--- config.mk ---
export PLATFORM = ihp-sg13g2
export DESIGN_NAME = dmem_arbiter
export DESIGN_NICKNAME = d
export VERILOG_FILES = /design/src/rtl/dmem_arbiter.sv
export SDC_FILE = /design/constraint.sdc
export NUM_CORES = 1
export LEC_CHECK = 0
export ABC_CLOCK_PERIOD_IN_PS = 2160
export BUFFER_PORTS_ARGS = -buffer_cell sg13g2_buf_2
export CAP_MARGIN = 0
export CORE_MARGIN = 18
export CORE_UTILIZATION = 50
export DETAILED_ROUTE_END_ITERATION = 10
export HOLD_SLACK_MARGIN = 0.12
export PLACE_DENSITY = 0.89
export SYNTH_ARGS = -nofsm -noshare
export SYNTH_HDL_FRONTEND = slang
export SYNTH_SLANG_ARGS = --single-unit
--- constraint.sdc ---
create_clock -name CLK -period 2.16 [get_ports CLK]
set_clock_uncertainty 0.05 [all_clocks]
set_input_delay 0.216 -clock CLK [delete_from_list [all_inputs] [get_ports CLK]]
set_output_delay 0.216 -clock CLK [all_outputs]
set_load 0.005 [all_outputs]
--- src/rtl/dmem_arbiter.sv ---
// dmem_arbiter: two-port sequencing controller / arbiter in front of the byte-addressed dmem.
// Latency: grant in the request cycle (IDLE), memory access next cycle, one-cycle response after that.
// Backpressure: one request in flight; other requests stay pending (req held) until granted in IDLE.
//
// Ports:
//   CLK, RST_N                 clock, asynchronous active-low reset
//   pN_req/we/addr/wdata/ctrl  requester N (0 = core LSU, 1 = DMA/loader); fields stable until pN_gnt
//   pN_gnt                     one-cycle accept pulse (combinational with pN_req, IDLE only)
//   pN_rvalid/rdata/err        one-cycle response for the owner; rdata/err are 0 otherwise
//   mem_*                      dmem access port (mem_we_n active-low, mem_re active-high)
// Configuration macro: DMEM_ARB_RR_EN (defined = round-robin, undefined = port 0 fixed priority).
module dmem_arbiter #(
  parameter int ADDR_W    = 32,
  parameter int MEM_BYTES = 4096
) (
  input  logic              CLK,
  input  logic              RST_N,
  input  logic              p0_req,
  input  logic              p0_we,
  input  logic [ADDR_W-1:0] p0_addr,
  input  logic [31:0]       p0_wdata,
  input  logic [2:0]        p0_ctrl,
  output logic              p0_gnt,
  output logic              p0_rvalid,
  output logic [31:0]       p0_rdata,
  output logic              p0_err,
  input  logic              p1_req,
  input  logic              p1_we,
  input  logic [ADDR_W-1:0] p1_addr,
  input  logic [31:0]       p1_wdata,
  input  logic [2:0]        p1_ctrl,
  output logic              p1_gnt,
  output logic              p1_rvalid,
  output logic [31:0]       p1_rdata,
  output logic              p1_err,
  output logic [ADDR_W-1:0] mem_addr,
  output logic [31:0]       mem_wdata,
  output logic [2:0]        mem_ctrl,
  output logic              mem_we_n,
  output logic              mem_re,
  input  logic [31:0]       mem_rdata
);

  typedef enum logic [1:0] {IDLE, ACCESS, RESP} state_t;

  localparam logic [ADDR_W:0] MEM_LIM = (ADDR_W+1)'(MEM_BYTES);

  state_t            state_q, state_d;
  logic              owner_q, owner_d;
  logic              we_q, we_d;
  logic [ADDR_W-1:0] addr_q, addr_d;
  logic [31:0]       wdata_q, wdata_d;
  logic [2:0]        ctrl_q, ctrl_d;
  logic              err_q, err_d;
  logic [31:0]       rdata_q, rdata_d;

  logic              req_any;
  logic              sel;
  logic              s_we;
  logic [ADDR_W-1:0] s_addr;
  logic [31:0]       s_wdata;
  logic [2:0]        s_ctrl;

  // Illegal size code, signed-only store codes, misalignment, or last byte beyond the memory.
  // The end address is formed one bit wider than the address so a top-of-space access cannot wrap.
  function automatic logic chk_err(input logic we, input logic [ADDR_W-1:0] addr,
                                   input logic [2:0] ctrl);
    logic            bad;
    logic [2:0]      nb_m1;
    logic [ADDR_W:0] last;
    bad   = 1'b0;
    nb_m1 = 3'd0;
    case (ctrl)
      3'b000: nb_m1 = 3'd0;
      3'b001: begin nb_m1 = 3'd1; bad = addr[0]; end
      3'b010: begin nb_m1 = 3'd3; bad = |addr[1:0]; end
      3'b100: begin nb_m1 = 3'd0; bad = we; end
      3'b101: begin nb_m1 = 3'd1; bad = we | addr[0]; end
      default: bad = 1'b1;
    endcase
    last = {1'b0, addr} + {{(ADDR_W-2){1'b0}}, nb_m1};
    if (last >= MEM_LIM) bad = 1'b1;
    return bad;
  endfunction

  assign req_any = p0_req | p1_req;

`ifdef DMEM_ARB_RR_EN
  logic rr_q, rr_d;
  // rr_q names the favoured port on a tie; a lone requester always wins.
  assign sel = (p0_req && p1_req) ? rr_q : p1_req;
`else
  assign sel = ~p0_req;
`endif

  assign s_we    = sel ? p1_we    : p0_we;
  assign s_addr  = sel ? p1_addr  : p0_addr;
  assign s_wdata = sel ? p1_wdata : p0_wdata;
  assign s_ctrl  = sel ? p1_ctrl  : p0_ctrl;

  always_comb begin
    state_d = state_q;
    owner_d = owner_q;
    we_d    = we_q;
    addr_d  = addr_q;
    wdata_d = wdata_q;
    ctrl_d  = ctrl_q;
    err_d   = err_q;
    rdata_d = rdata_q;
    p0_gnt  = 1'b0;
    p1_gnt  = 1'b0;
`ifdef DMEM_ARB_RR_EN
    rr_d    = rr_q;
`endif
    case (state_q)
      IDLE: begin
        if (req_any) begin
          p0_gnt  = ~sel;
          p1_gnt  = sel;
          owner_d = sel;
          we_d    = s_we;
          addr_d  = s_addr;
          wdata_d = s_wdata;
          ctrl_d  = s_ctrl;
          err_d   = chk_err(s_we, s_addr, s_ctrl);
          state_d = ACCESS;
`ifdef DMEM_ARB_RR_EN
          rr_d    = ~rr_q;
`endif
        end
      end
      ACCESS: begin
        // Only a legal load returns data; stores and errored requests respond with zero.
        rdata_d = (!we_q && !err_q) ? mem_rdata : 32'd0;
        state_d = RESP;
      end
      RESP:    state_d = IDLE;
      default: state_d = IDLE;
    endcase
  end

  always_ff @(posedge CLK or negedge RST_N) begin
    if (!RST_N) begin
      state_q <= IDLE;
      owner_q <= 1'b0;
      we_q    <= 1'b0;
      addr_q  <= '0;
      wdata_q <= '0;
      ctrl_q  <= '0;
      err_q   <= 1'b0;
      rdata_q <= '0;
`ifdef DMEM_ARB_RR_EN
      rr_q    <= 1'b0;
`endif
    end else begin
      state_q <= state_d;
      owner_q <= owner_d;
      we_q    <= we_d;
      addr_q  <= addr_d;
      wdata_q <= wdata_d;
      ctrl_q  <= ctrl_d;
      err_q   <= err_d;
      rdata_q <= rdata_d;
`ifdef DMEM_ARB_RR_EN
      rr_q    <= rr_d;
`endif
    end
  end

  assign mem_addr  = addr_q;
  assign mem_wdata = wdata_q;
  assign mem_ctrl  = ctrl_q;
  assign mem_we_n  = ~((state_q == ACCESS) && we_q && !err_q);
  assign mem_re    = (state_q == ACCESS) && !we_q && !err_q;

  assign p0_rvalid = (state_q == RESP) && !owner_q;
  assign p1_rvalid = (state_q == RESP) && owner_q;
  assign p0_rdata  = p0_rvalid ? rdata_q : 32'd0;
  assign p1_rdata  = p1_rvalid ? rdata_q : 32'd0;
  assign p0_err    = p0_rvalid & err_q;
  assign p1_err    = p1_rvalid & err_q;

endmodule
--- ihp-sg13g2_excerpts/config.mk ---
# Excerpt of ihp-sg13g2/config.mk
# The design's config.mk overrides what is set with ?=.
export DONT_USE_CELLS += \
sg13g2_lgcp_1 \
sg13g2_sighold \
sg13g2_slgcp_1 \
sg13g2_dfrbp_2
export IO_PLACER_V ?= Metal2
export IO_PLACER_H ?= Metal3
export MIN_ROUTING_LAYER    ?= Metal2
export MAX_ROUTING_LAYER    ?= Metal5
--- ihp-sg13g2_excerpts/tech.lef ---
# Excerpt of ihp-sg13g2/lef/sg13g2_tech.lef
LAYER Metal1
  TYPE ROUTING ;
  DIRECTION HORIZONTAL ;
  PITCH 0.42 ;
  WIDTH 0.16 ;
END Metal1
LAYER Metal2
  TYPE ROUTING ;
  DIRECTION VERTICAL ;
  PITCH 0.48 ;
  WIDTH 0.20 ;
END Metal2
LAYER Metal3
  TYPE ROUTING ;
  DIRECTION HORIZONTAL ;
  PITCH 0.42 ;
  WIDTH 0.20 ;
END Metal3
LAYER Metal4
  TYPE ROUTING ;
  DIRECTION VERTICAL ;
  PITCH 0.48 ;
  WIDTH 0.20 ;
END Metal4
LAYER Metal5
  TYPE ROUTING ;
  DIRECTION HORIZONTAL ;
  PITCH 0.42 ;
  WIDTH 0.20 ;
END Metal5
# Excerpt of ihp-sg13g2/lef/sg13g2_stdcell.lef
SITE CoreSite
  CLASS CORE ;
  SIZE 0.48 BY 3.78 ;
END CoreSite
--- ihp-sg13g2_excerpts/setRC.tcl ---
# Excerpt of ihp-sg13g2/setRC.tcl
# kohm/um and pF/um, for estimates until the routed wires are extracted.
set_layer_rc -layer Metal2 -resistance 2.53519E-03 -capacitance 1.69121E-04
set_layer_rc -layer Metal3 -resistance 1.54329E-03 -capacitance 1.82832E-04
set_layer_rc -layer Metal4 -resistance 6.31424E-04 -capacitance 1.66454E-04
set_layer_rc -layer Metal5 -resistance 6.84051E-04 -capacitance 8.57431E-05
set_wire_rc -signal -resistance 2.07259E-03 -capacitance 1.73072E-04
set_wire_rc -clock -resistance 2.48603E-03 -capacitance 1.44812E-04
--- ihp-sg13g2_excerpts/cells.lib ---
/* Parts of the Liberty data used for synthesis and timing (excerpt, values as in the source).
   Cells: for some kinds of gate, the type with the most instances after synthesis of the first run.
   Some cells of the worst setup path after synthesis of the first run are included. Some of that
   path's arcs have their delay table, with only the index points near the path's slews and loads.
   Of an arc's conditions, only those that set its delay on the path are kept. Everything else is
   left out. */
/* ihp-sg13g2/lib/sg13g2_stdcell_typ_1p20V_25C.lib */
library (sg13g2_stdcell_typ_1p20V_25C) {
  delay_model : table_lookup;
  capacitive_load_unit (1,pf);
  leakage_power_unit : "1pW";
  time_unit : "1ns";
  voltage_unit : "1V";
  nom_temperature : 25;
  nom_voltage : 1.2;
  operating_conditions (sg13g2_stdcell_typ_1p20V_25C) {
    process : 1;
    temperature : 25;
    voltage : 1.2;
  }
  lu_table_template (TIMING_DELAY_7x7ds1) {
    variable_1 : input_net_transition;
    variable_2 : total_output_net_capacitance;
  }
  cell (sg13g2_a21oi_1) {
    area : 9.072;
    cell_leakage_power : 114.477;
    pin (Y) {
      direction : "output";
      function : "!((A1*A2)+B1)";
    }
    pin (A1) {
      direction : "input";
      capacitance : 0.00301392;
    }
    pin (A2) {
      direction : "input";
      capacitance : 0.00304949;
    }
    pin (B1) {
      direction : "input";
      capacitance : 0.00287829;
    }
  }
  cell (sg13g2_a221oi_1) {
    area : 14.5152;
    pin (Y) {
      direction : "output";
      function : "!((A1*A2)+(B1*B2)+C1)";
      timing () {
        related_pin : "A2";
        timing_sense : negative_unate;
        timing_type : combinational;
        when : "(A1 * B1 * !B2 * !C1)";
        cell_rise (TIMING_DELAY_7x7ds1) {
          index_1 ("0.0186, 0.0966");
          index_2 ("0.001, 0.0234, 0.039");
          values ( \
            "0.118621, 0.318279, 0.455509", \
            "0.148888, 0.349803, 0.48724" \
          );
        }
      }
    }
    pin (A1) {
      direction : "input";
      capacitance : 0.00296655;
    }
    pin (A2) {
      direction : "input";
      capacitance : 0.00300247;
    }
    pin (B1) {
      direction : "input";
      capacitance : 0.00292453;
    }
    pin (B2) {
      direction : "input";
      capacitance : 0.00302059;
    }
    pin (C1) {
      direction : "input";
      capacitance : 0.0028559;
    }
  }
  cell (sg13g2_and2_1) {
    area : 9.072;
    cell_leakage_power : 137.61;
    pin (X) {
      direction : "output";
      function : "(A*B)";
    }
    pin (A) {
      direction : "input";
      capacitance : 0.00254256;
    }
    pin (B) {
      direction : "input";
      capacitance : 0.00253612;
    }
  }
  cell (sg13g2_buf_4) {
    area : 14.5152;
    pin (X) {
      direction : "output";
      function : "A";
      timing () {
        related_pin : "A";
        timing_sense : positive_unate;
        timing_type : combinational;
        cell_fall (TIMING_DELAY_7x7ds1) {
          index_1 ("0.0186, 0.0966");
          index_2 ("0.001, 0.0936, 0.156");
          values ( \
            "0.0624446, 0.126646, 0.162059", \
            "0.0998451, 0.165055, 0.200625" \
          );
        }
      }
    }
    pin (A) {
      direction : "input";
      capacitance : 0.00370215;
    }
  }
  cell (sg13g2_buf_8) {
    area : 23.5872;
    pin (X) {
      direction : "output";
      function : "A";
      timing () {
        related_pin : "A";
        timing_sense : positive_unate;
        timing_type : combinational;
        cell_fall (TIMING_DELAY_7x7ds1) {
          index_1 ("0.0186, 0.0966, 0.174");
          index_2 ("0.001, 0.1872, 0.312");
          values ( \
            "0.0630408, 0.128584, 0.164302", \
            "0.100198, 0.166951, 0.202729", \
            "0.124937, 0.193854, 0.229647" \
          );
        }
      }
    }
    pin (A) {
      direction : "input";
      capacitance : 0.00856578;
    }
  }
  cell (sg13g2_dfrbpq_1) {
    area : 48.9888;
    cell_leakage_power : 510.516;
    pin (Q) {
      direction : "output";
      function : "IQ";
    }
    pin (CLK) {
      direction : "input";
      capacitance : 0.00276968;
    }
    pin (D) {
      direction : "input";
      capacitance : 0.00141962;
    }
    pin (RESET_B) {
      direction : "input";
      capacitance : 0.00508666;
    }
    ff (IQ,IQN) {
      clear : "RESET_B'";
      clocked_on : "CLK";
      next_state : "D";
    }
  }
  cell (sg13g2_inv_1) {
    area : 5.4432;
    cell_leakage_power : 63.0032;
    pin (Y) {
      direction : "output";
      function : "!(A)";
    }
    pin (A) {
      direction : "input";
      capacitance : 0.00286745;
    }
  }
  cell (sg13g2_mux2_1) {
    area : 18.144;
    pin (X) {
      direction : "output";
      function : "(!S*A0)+(S*A1)";
      timing () {
        related_pin : "A1";
        timing_sense : positive_unate;
        timing_type : combinational;
        cell_rise (TIMING_DELAY_7x7ds1) {
          index_1 ("0.0186, 0.0966, 0.174");
          index_2 ("0.001, 0.0234");
          values ( \
            "0.0739772, 0.147182", \
            "0.10688, 0.181721", \
            "0.128941, 0.206308" \
          );
        }
      }
    }
    pin (A0) {
      direction : "input";
      capacitance : 0.00278055;
    }
    pin (A1) {
      direction : "input";
      capacitance : 0.00288461;
    }
    pin (S) {
      direction : "input";
      capacitance : 0.00505031;
    }
  }
  cell (sg13g2_nand4_1) {
    area : 10.8864;
    pin (Y) {
      direction : "output";
      function : "!(A*B*C*D)";
      timing () {
        related_pin : "B";
        timing_sense : negative_unate;
        timing_type : combinational;
        cell_fall (TIMING_DELAY_7x7ds1) {
          index_1 ("0.0966, 0.174, 0.3294");
          index_2 ("0.001, 0.0234");
          values ( \
            "0.0971045, 0.281225", \
            "0.115536, 0.311595", \
            "0.142168, 0.366828" \
          );
        }
      }
    }
    pin (A) {
      direction : "input";
      capacitance : 0.00287103;
    }
    pin (B) {
      direction : "input";
      capacitance : 0.00301034;
    }
    pin (C) {
      direction : "input";
      capacitance : 0.00302907;
    }
    pin (D) {
      direction : "input";
      capacitance : 0.00299934;
    }
  }
  cell (sg13g2_nor2_1) {
    area : 7.2576;
    cell_leakage_power : 82.9235;
    pin (Y) {
      direction : "output";
      function : "!(A+B)";
    }
    pin (A) {
      direction : "input";
      capacitance : 0.00304068;
    }
    pin (B) {
      direction : "input";
      capacitance : 0.00291906;
    }
  }
  cell (sg13g2_nor4_1) {
    area : 10.8864;
    pin (Y) {
      direction : "output";
      function : "!(A+B+C+D)";
      timing () {
        related_pin : "B";
        timing_sense : negative_unate;
        timing_type : combinational;
        cell_rise (TIMING_DELAY_7x7ds1) {
          index_1 ("0.0186, 0.0966");
          index_2 ("0.001, 0.0234");
          values ( \
            "0.110973, 0.377816", \
            "0.136035, 0.404107" \
          );
        }
      }
    }
    pin (A) {
      direction : "input";
      capacitance : 0.00298675;
    }
    pin (B) {
      direction : "input";
      capacitance : 0.003003;
    }
    pin (C) {
      direction : "input";
      capacitance : 0.00297233;
    }
    pin (D) {
      direction : "input";
      capacitance : 0.00283259;
    }
  }
}
* Use of the excerpt's cells after synthesis of the first run *
instances and area
  library cell      number  area of all instances (um2)
  a21oi_1           128     1,161.2
  and2_1            125     1,134.0
  dfrbpq_1          104     5,094.8
  nor2_1            73      529.8
  inv_1             42      228.6
  nand4_1           19      206.8
  mux2_1            6       108.9
  nor4_1            5       54.4
  buf_4             4       58.1
  a221oi_1          2       29.0
  buf_8             1       23.6
  other types (17)  133     1,306.8
  all cells         642     9,936.1

* Worst setup path after synthesis of the first run, arc by arc *
Ideal clock, no wire load.

launch
  path kind = in2reg
  arrival at the input port = 0.2160 ns

arc by arc
  library cell  arc      edge in and out  slew at the input (ns)  load (pF)  arc delay (ns)  arrival at the output (ns)
  buf_8         A -> X   fall -> fall     0.0000                  0.0287     0.0639          0.2799
  buf_4         A -> X   fall -> fall     0.0257                  0.0295     0.0856          0.3655
  nor4_1        B -> Y   fall -> rise     0.0373                  0.0031     0.1421          0.5076
  nand4_1       B -> Y   rise -> fall     0.1158                  0.0030     0.1180          0.6256
  a221oi_1      A2 -> Y  fall -> rise     0.0814                  0.0029     0.1603          0.7859
  mux2_1        A1 -> X  rise -> rise     0.1072                  0.0032     0.1172          0.9031
  a22oi_1       B1 -> Y  rise -> fall     0.0361                  0.0014     0.0469          0.9500

end of the path
  data arrival time = 0.9500 ns
  required time = 1.9793 ns
  slack = 1.0293 ns

==> impl_metrics.py, run 1 <==
metrics = {
    "setup_path": {
        "cp_max_fo": 8,
        "endpoint_kind": "primary output",
        "startpoint_type": "register",
        "crit_required_ns": 1.89,
        "path_class": "reg2out",
        "rr_worst_depth": 8,
        "r2r-end": "mem_wdata[24]",
        "regToRegSetupSlack_ns": 0.66,
        "r2r-start": "state_q[0]",
        "cp.arrival_ns": 1.52,
    },
    "synth": {
        "seq_area_frac_synth_pct": 51.28,
        "synth_compound_area_share_pct": 17.17,
        "syn-cell-area_um2": 9937,
        "syn_nets": 814,
        "synth.area.top_cells": "dfrbpq_1 (51%), a21oi_1 (12%), and2_1 (11%)",
        "synth_xor_area_share_pct": 0.2922,
        "synth_top_area_cell": "dfrbpq_1",
        "synth_simple_gate_area_share_pct": 23.17,
        "synth_top_area_share_pct": 51.28,
        "synthCells": 642,
        "synth_warnings": 1,
        "yosysUniqueCellTypes": 28,
        "synth_comb_area_leader": "simple AND/OR/NAND/NOR gates",
        "synth_mux_area_share_pct": 1.096,
        "synth-seq-cells": 104,
        "synth.avg_cell_area_um2": 15.48,
    },
    "place": {
        "gp_congestion": 0.6215,
        "post-place-ws_ns": 0.5945,
        "dp_hpwl_um": 23150,
        "port_buffers": 310,
    },
    "timing": {
        "fmax_ghz": 0.5587,
        "setup-violations-final": 0,
        "fin_crit_sh_pct": 82.87,
        "tightest_slew_ns": 0.5057,
        "finalCriticalPeriod_ns": 1.790,
        "drv_slew": 0,
        "slew-limit-headroom_pct": 79.83,
        "fin_ws_ns": 0.3701,
        "grt_setup_unrepaired": "false",
        "hold_viol_final": 0,
        "drv_fanout": 1,
        "totalNegativeSetupSlack_ns": 0,
    },
    "drt": {
        "drt-total-wl_um": 31680,
        "ant_nets": 0,
        "drt-metal2-wl_um": 16030,
        "remaining_drc_errors": 0,
        "viasPerCell": 5.919,
        "wl_metal3_um": 13630,
        "drt-initial-drc-count": 590,
        "firstDrtPassIters": 4,
        "wl_metal4_um": 2005,
        "avgRoutedWirePerCell_um": 28.83,
        "dr_total_vias": 6505,
    },
    "hold_path": {
        "hp-start": "p0_addr[16]",
        "min_to": "mem_addr[16]",
        "hold_class": "in2reg",
        "min_path_cells": 3,
    },
    "global_route": {
        "grt_pass1_wl_um": 46350,
        "antenna_found_initial": 0,
        "grt_max_degree": 17,
        "grt.overflow.total": 0,
        "grt_usage_pct": 13.27,
        "grt_pass1_vias": 6278,
    },
    "layout": {
        "final_nets": 1265,
        "syn_to_final_growth_pct": 52.29,
        "num_antenna_cells": 0,
        "num-fill-cells": 815,
        "drive_gt1_share_pct": 30.48,
    },
    "die": {
        "dieHeight_um": 177.0,
        "taps": 0,
        "ios": 311,
        "dieArea_um2": 31320,
        "rows": 37,
        "die_x_um": 177.0,
        "fp.coreArea_um2": 19670,
        "start_util_pct": 50.52,
    },
    "power_and_ir_drop": {
        "power.density_nw_per_um2": 477.0,
        "p_leak_nw": 423.8,
        "pwr-share-clk_pct": 23.1,
        "intPower_w": 0.005441,
        "vdd_drop_max_uv": 10290,
        "combinationalPowerShare_pct": 25.3,
        "p_sw_share_pct": 24.62,
        "power.total_w": 0.007219,
        "p_switching_w": 0.001777,
        "power_frac_seq_pct": 51.6,
    },
    "status": {
        "outcome": "finished with violations",
        "violations": "max-fanout violations",
    },
    "cts": {
        "cts_root_buf": "buf_8",
        "ctsResizeCount": 0,
        "clkLatencyLatePin_ns": 0.29,
        "clock_sinks": 104,
        "clkTransAtPathRegs_ns": 0.03,
        "cts_tree": "built",
        "clock_path_buffers": 2,
        "numCtsBuffers": 17,
        "htree_levels": 4,
    },
    "job": {
        "cap_viol_max_count": 0,
    },
}
## layout by cell type, fill, tap and decap left out, drive strengths merged, types with 10 or more instances in the layout
master,n
a21oi,128
a22oi,36
buf,407
nor2,73
o21ai,11
nor3,10
nand4,19
and2,126
dlygate4sd3,90
dfrbpq,104
inv,50
## flip-flops by register name, summed over array words and instances (netlist names)
signal	flops
err_q	1
mem_addr	32
mem_ctrl	3
mem_wdata	32
owner_q	1
rdata_q	32
state_q	2
we_q	1
## power by group through the flow
| stage | Combinational (W) | Clock, W | Sequential, W |
|---|---|---|---|
| after floorplan | 0.000772 | 0 | 0.00370 |
| after global placement | 0.00162 | 0 | 0.00373 |
| after detailed placement | 0.00168 | 0 | 0.00373 |
| after CTS | 0.00178 | 0.00168 | 0.00372 |
| after global routing | 0.00200 | 0.00176 | 0.00377 |
| final | 0.00183 | 0.00166 | 0.00373 |
## synthesized netlist by cell type
master,number
nand3_1,6
xnor2_1,2
o21ai_1,11
a21o_1,2
nor3_2,1
buf_8,1
nor3_1,9
a221oi_1,2
buf_1,23
and4_1,1
nor2b_1,7
nor4_1,5
buf_2,19
buf_4,4
and2_2,1
dfrbpq_1,104
a22oi_1,36
nand2_1,7
inv_1,42
mux2_1,6
and2_1,125
nor2b_2,2
nand4_1,19
buf_16,1
nand2b_1,1
a21oi_1,128
nor2_1,73
or3_1,4
## what timing repair did
item / CTS / global route
hold buffers: 89 / 1
endpoints found under the hold margin: 84 / 1
endpoints found under the setup margin: 0 / 0
setup buffers: 0 / 0
## per-stage QoR
step | hold WS [ns] | area [um2] | util [%] | std cells
after detailed placement | 0.2439 | 12870 | 65.44 | 984
after CTS | 0.1202 | 15120 | 76.86 | 1098
after global placement | 0.2395 | 12870 | 65.44 | 984
final | 0.1300 | 15130 | 76.94 | 1099
after floorplan | 0.2347 | 9937 | - | 642
after global routing | 0.1216 | 15130 | 76.94 | 1099
## worst max path at each step
| stage | from | end | slack (ns) | depth (start not counted) |
|---|---|---|---|---|
| global route | state_q[1] | p1_rdata[14] | 0.25 | 6 |
| CTS | state_q[1] | p1_rdata[16] | 0.40 | 6 |
| floorplan | p0_req | err_q | 1.03 | 7 |
| global placement | p0_req | mem_wdata[11] | 0.66 | 9 |
| detailed placement | p0_req | mem_wdata[11] | 0.59 | 9 |
| finish | state_q[1] | p1_rdata[14] | 0.37 | 6 |
## critical path: stages (launching register included)
cell and delay, ns:
dfrbpq_1 0.19, inv_1 0.06, nor3_1 0.37, buf_1 0.23
buf_1 0.17, and2_1 0.12, buf_2 0.09
## per-layer routing
layer | vias up | share of wire, % | GRT usage (%)
Metal2 | 3011 | 51 | 34.42
Metal3 | 327 | 43 | 19.87
Metal4 | 6 | 6.3 | 0.5360
Metal1 | 3161 | - | -
Metal5 | - | 0.063 | 0
## cell type report
| cell class | count | area (um2) | area share, % |
|---|---|---|---|
| clock buffers | 17 | 749.3 | 4.951 |
| clock inverters | 8 | 43.55 | 0.2877 |
| inverters | 42 | 228.6 | 1.511 |
| multi-input cells | 448 | 4148 | 27.41 |
| flip-flops and latches | 104 | 5095 | 33.67 |
| repair buffers | 480 | 4870 | 32.18 |
## cell families after synthesis
kind of cell	after synthesis
xor gates and xnor gates	2
and+or+nand+nor	261
DFF	104
AOI/OAI and AO/OA	179
buffers and inverters	90
muxes	6
Note: power is estimated with default switching activity, not from simulation.
==> run 2, diff against run 1 <==
==> config.mk (replaced) <==
export PLATFORM = ihp-sg13g2
export DESIGN_NAME = dmem_arbiter
export DESIGN_NICKNAME = d
export VERILOG_FILES = /design/src/rtl/dmem_arbiter.sv
export SDC_FILE = /design/constraint.sdc
export NUM_CORES = 1
export LEC_CHECK = 0
export ABC_CLOCK_PERIOD_IN_PS = 1500
export BUFFER_PORTS_ARGS = -buffer_cell sg13g2_buf_2
export CAP_MARGIN = 0
export CORE_MARGIN = 18
export CORE_UTILIZATION = 43
export DETAILED_ROUTE_END_ITERATION = 10
export HOLD_SLACK_MARGIN = 0.12
export PLACE_DENSITY = 0.81
export SYNTH_ARGS = -nofsm -noshare
export SYNTH_HDL_FRONTEND = slang
export SYNTH_SLANG_ARGS = --single-unit
==> constraint.sdc (replaced) <==
create_clock -name CLK -period 1.5 [get_ports CLK]
set_clock_uncertainty 0.05 [all_clocks]
set_input_delay 0.15 -clock CLK [delete_from_list [all_inputs] [get_ports CLK]]
set_output_delay 0.15 -clock CLK [all_outputs]
set_load 0.005 [all_outputs]
==> impl_metrics.py, run 2 (synthesis gave the netlist of run 1 again) <==
metrics = {
    "status": {
        "outcome": "finished with violations",
        "violations": "max-fanout violations",
    },
    "timing": {
        "finalCriticalPeriod_ns": 1.450,
        "drv_slew": 0,
        "setup-violations-final": 0,
        "drv_fanout": 1,
        "tightest_slew_ns": 0.2635,
        "slew-limit-headroom_pct": 89.49,
        "fmax_ghz": 0.6899,
        "hold_viol_final": 0,
        "hold-worst-slack_ns": 0.1526,
        "fin_crit_sh_pct": 96.64,
    },
    "drt": {
        "drt-total-wl_um": 36880,
        "viasPerCell": 5.992,
        "drt-initial-drc-count": 613,
        "avgRoutedWirePerCell_um": 30.94,
        "wl_metal4_um": 3059,
        "ant_nets": 0,
        "firstDrtPassIters": 5,
        "wl_metal3_um": 15230,
        "dr_total_vias": 7143,
        "drt-metal2-wl_um": 18590,
        "remaining_drc_errors": 0,
    },
    "setup_path": {
        "crit_required_ns": 1.61,
        "worst_path_max_delay_cell": "dlygate4sd3_1",
        "path_cells": "buf_2 > buf_8 > inv_1 > buf_1 > buf_2 > buf_2 > a21oi_1 > dlygate4sd3_1 > a21oi_1",
        "max_stage_delay_ns": 0.40,
        "cp_max_fo": 8,
        "startpoint_type": "primary input",
        "path_depth": 9,
        "crit_top_cell": "buf_2",
        "rr_worst_depth": 8,
        "endpoint_kind": "register",
        "cp_num_buf_inv": 7,
        "cp.arrival_ns": 1.56,
        "crit_family": "buffers and inverters",
        "path_class": "in2reg",
    },
    "global_route": {
        "antenna_found_initial": 0,
        "grt_pass1_wl_um": 53840,
        "use_metal2_pct": 34.61,
        "metal3_usage_pct": 19.51,
        "grt_usage_pct": 13.48,
        "grt.overflow.total": 0,
        "top_usage_layer": "Metal2",
        "grt_pass1_vias": 7134,
        "grt_max_degree": 17,
        "gr-usage-metal4_pct": 1.803,
    },
    "cts": {
        "htree_levels": 4,
        "clock_sinks": 104,
        "cts_root_buf": "buf_8",
        "numCtsBuffers": 17,
        "clock_path_buffers": 2,
        "clkTransAtPathRegs_ns": 0.03,
        "clkLatencyLatePin_ns": 0.30,
        "cts_tree": "built",
    },
    "die": {
        "rows": 39,
        "fp.coreArea_um2": 22360,
        "ios": 311,
        "taps": 0,
        "start_util_pct": 44.44,
        "dieArea_um2": 35350,
        "die_x_um": 188.0,
        "dieHeight_um": 188.0,
    },
    "job": {
        "cap_viol_max_count": 0,
    },
    "place": {
        "gp_congestion": 0.6046,
        "port_buffers": 310,
        "dp_hpwl_um": 24250,
    },
    "hold_path": {
        "hold_class": "in2reg",
        "min_path_cells": 4,
    },
    "power_and_ir_drop": {
        "power.total_w": 0.01097,
        "p_leak_nw": 543.5,
        "vdd_drop_max_uv": 8098,
        "power.density_nw_per_um2": 659.1,
    },
    "layout": {
        "num_antenna_cells": 0,
        "drive_gt1_share_pct": 30.37,
        "syn_to_final_growth_pct": 67.52,
        "layout_commonest_cell": "buf_2",
        "final_nets": 1358,
        "layout_common_cells": "buf_2 (331), dlygate4sd3_1 (163), a21oi_1 (128), and2_1 (125), dfrbpq_1 (104)",
    },
}
## run 2: cell count changes in the layout (fill, tap and decap cells not counted)
cell,change
dlygate4sd3_1,+73
buf_1,-6
buf_8,+8
nor3_2,+1
buf_2,+17
nor3_1,-1
buf_4,+1
## run 2: stage by stage
step                      area [um2]  setup slack (ns)  utilization [%]  TNS (ns)  instances
after global routing           16650          -0.01077            74.45  -0.01077       1192
final                          16650           0.05041            74.45         0       1192
after global placement         13140            0.1799            58.77         0       1001
after detailed placement       13140            0.1240            58.77         0       1001
after floorplan                 9937            0.4353                -         0        642
after CTS                      16600           0.03199            74.23         0       1189
## run 2: area by class of cell
type / instances / area [um2]
multi-input cells: 448 / 4155
fillers: 871 / 5714
inverters: 42 / 228.6
clock buffers: 17 / 749.3
clock inverters: 8 / 43.55
repair buffers: 573 / 6376
flip-flops and latches: 104 / 5095
## run 2: worst register-to-register path, stage by stage (launching register included)
cell and delay, ns:
dfrbpq_1 0.20, nor2_1 0.12, nand2b_1 0.09, inv_1 0.17
buf_8 0.14, buf_2 0.13, buf_1 0.15, nor2_1 0.07
a21oi_1 0.09
## run 2: worst paths after layout
path                       slack [ns]       endpoint         start
hold reg to reg                  0.26   mem_addr[30]  mem_addr[30]
hold / removal                   0.15    mem_addr[0]    p0_addr[0]
min in group asynchronous        0.42   mem_addr[13]         RST_N
setup / recovery                 0.05   mem_wdata[2]        p0_req
max in group asynchronous        0.53  mem_wdata[22]         RST_N
setup reg to reg                 0.17   mem_wdata[2]    state_q[0]
## run 2: where the power goes
part           total [W]  switching (W)  internal, W
registers        0.00540       0.000371      0.00503
logic            0.00313        0.00162      0.00150
clock network    0.00245       0.000836      0.00161
total             0.0110        0.00283      0.00814
## run 2: what timing repair did
action / in CTS / in global routing
setup endpoints to repair: 8 / 61
pin swaps: 0 / 1
resized for setup: 1 / 12
setup buffers: 0 / 3
gates cloned: 0 / 0
hold buffers: 163 / 0
endpoints found under the hold margin: 99 / 0
## run 2: routing by layer
| metal | vias to the layer above | share of wire [%] |
|---|---|---|
| Metal1 | 3349 | - |
| Metal3 | 402 | 41 |
| Metal2 | 3392 | 50 |
| Metal5 | - | 0 |
| Metal4 | 0 | 8.3 |
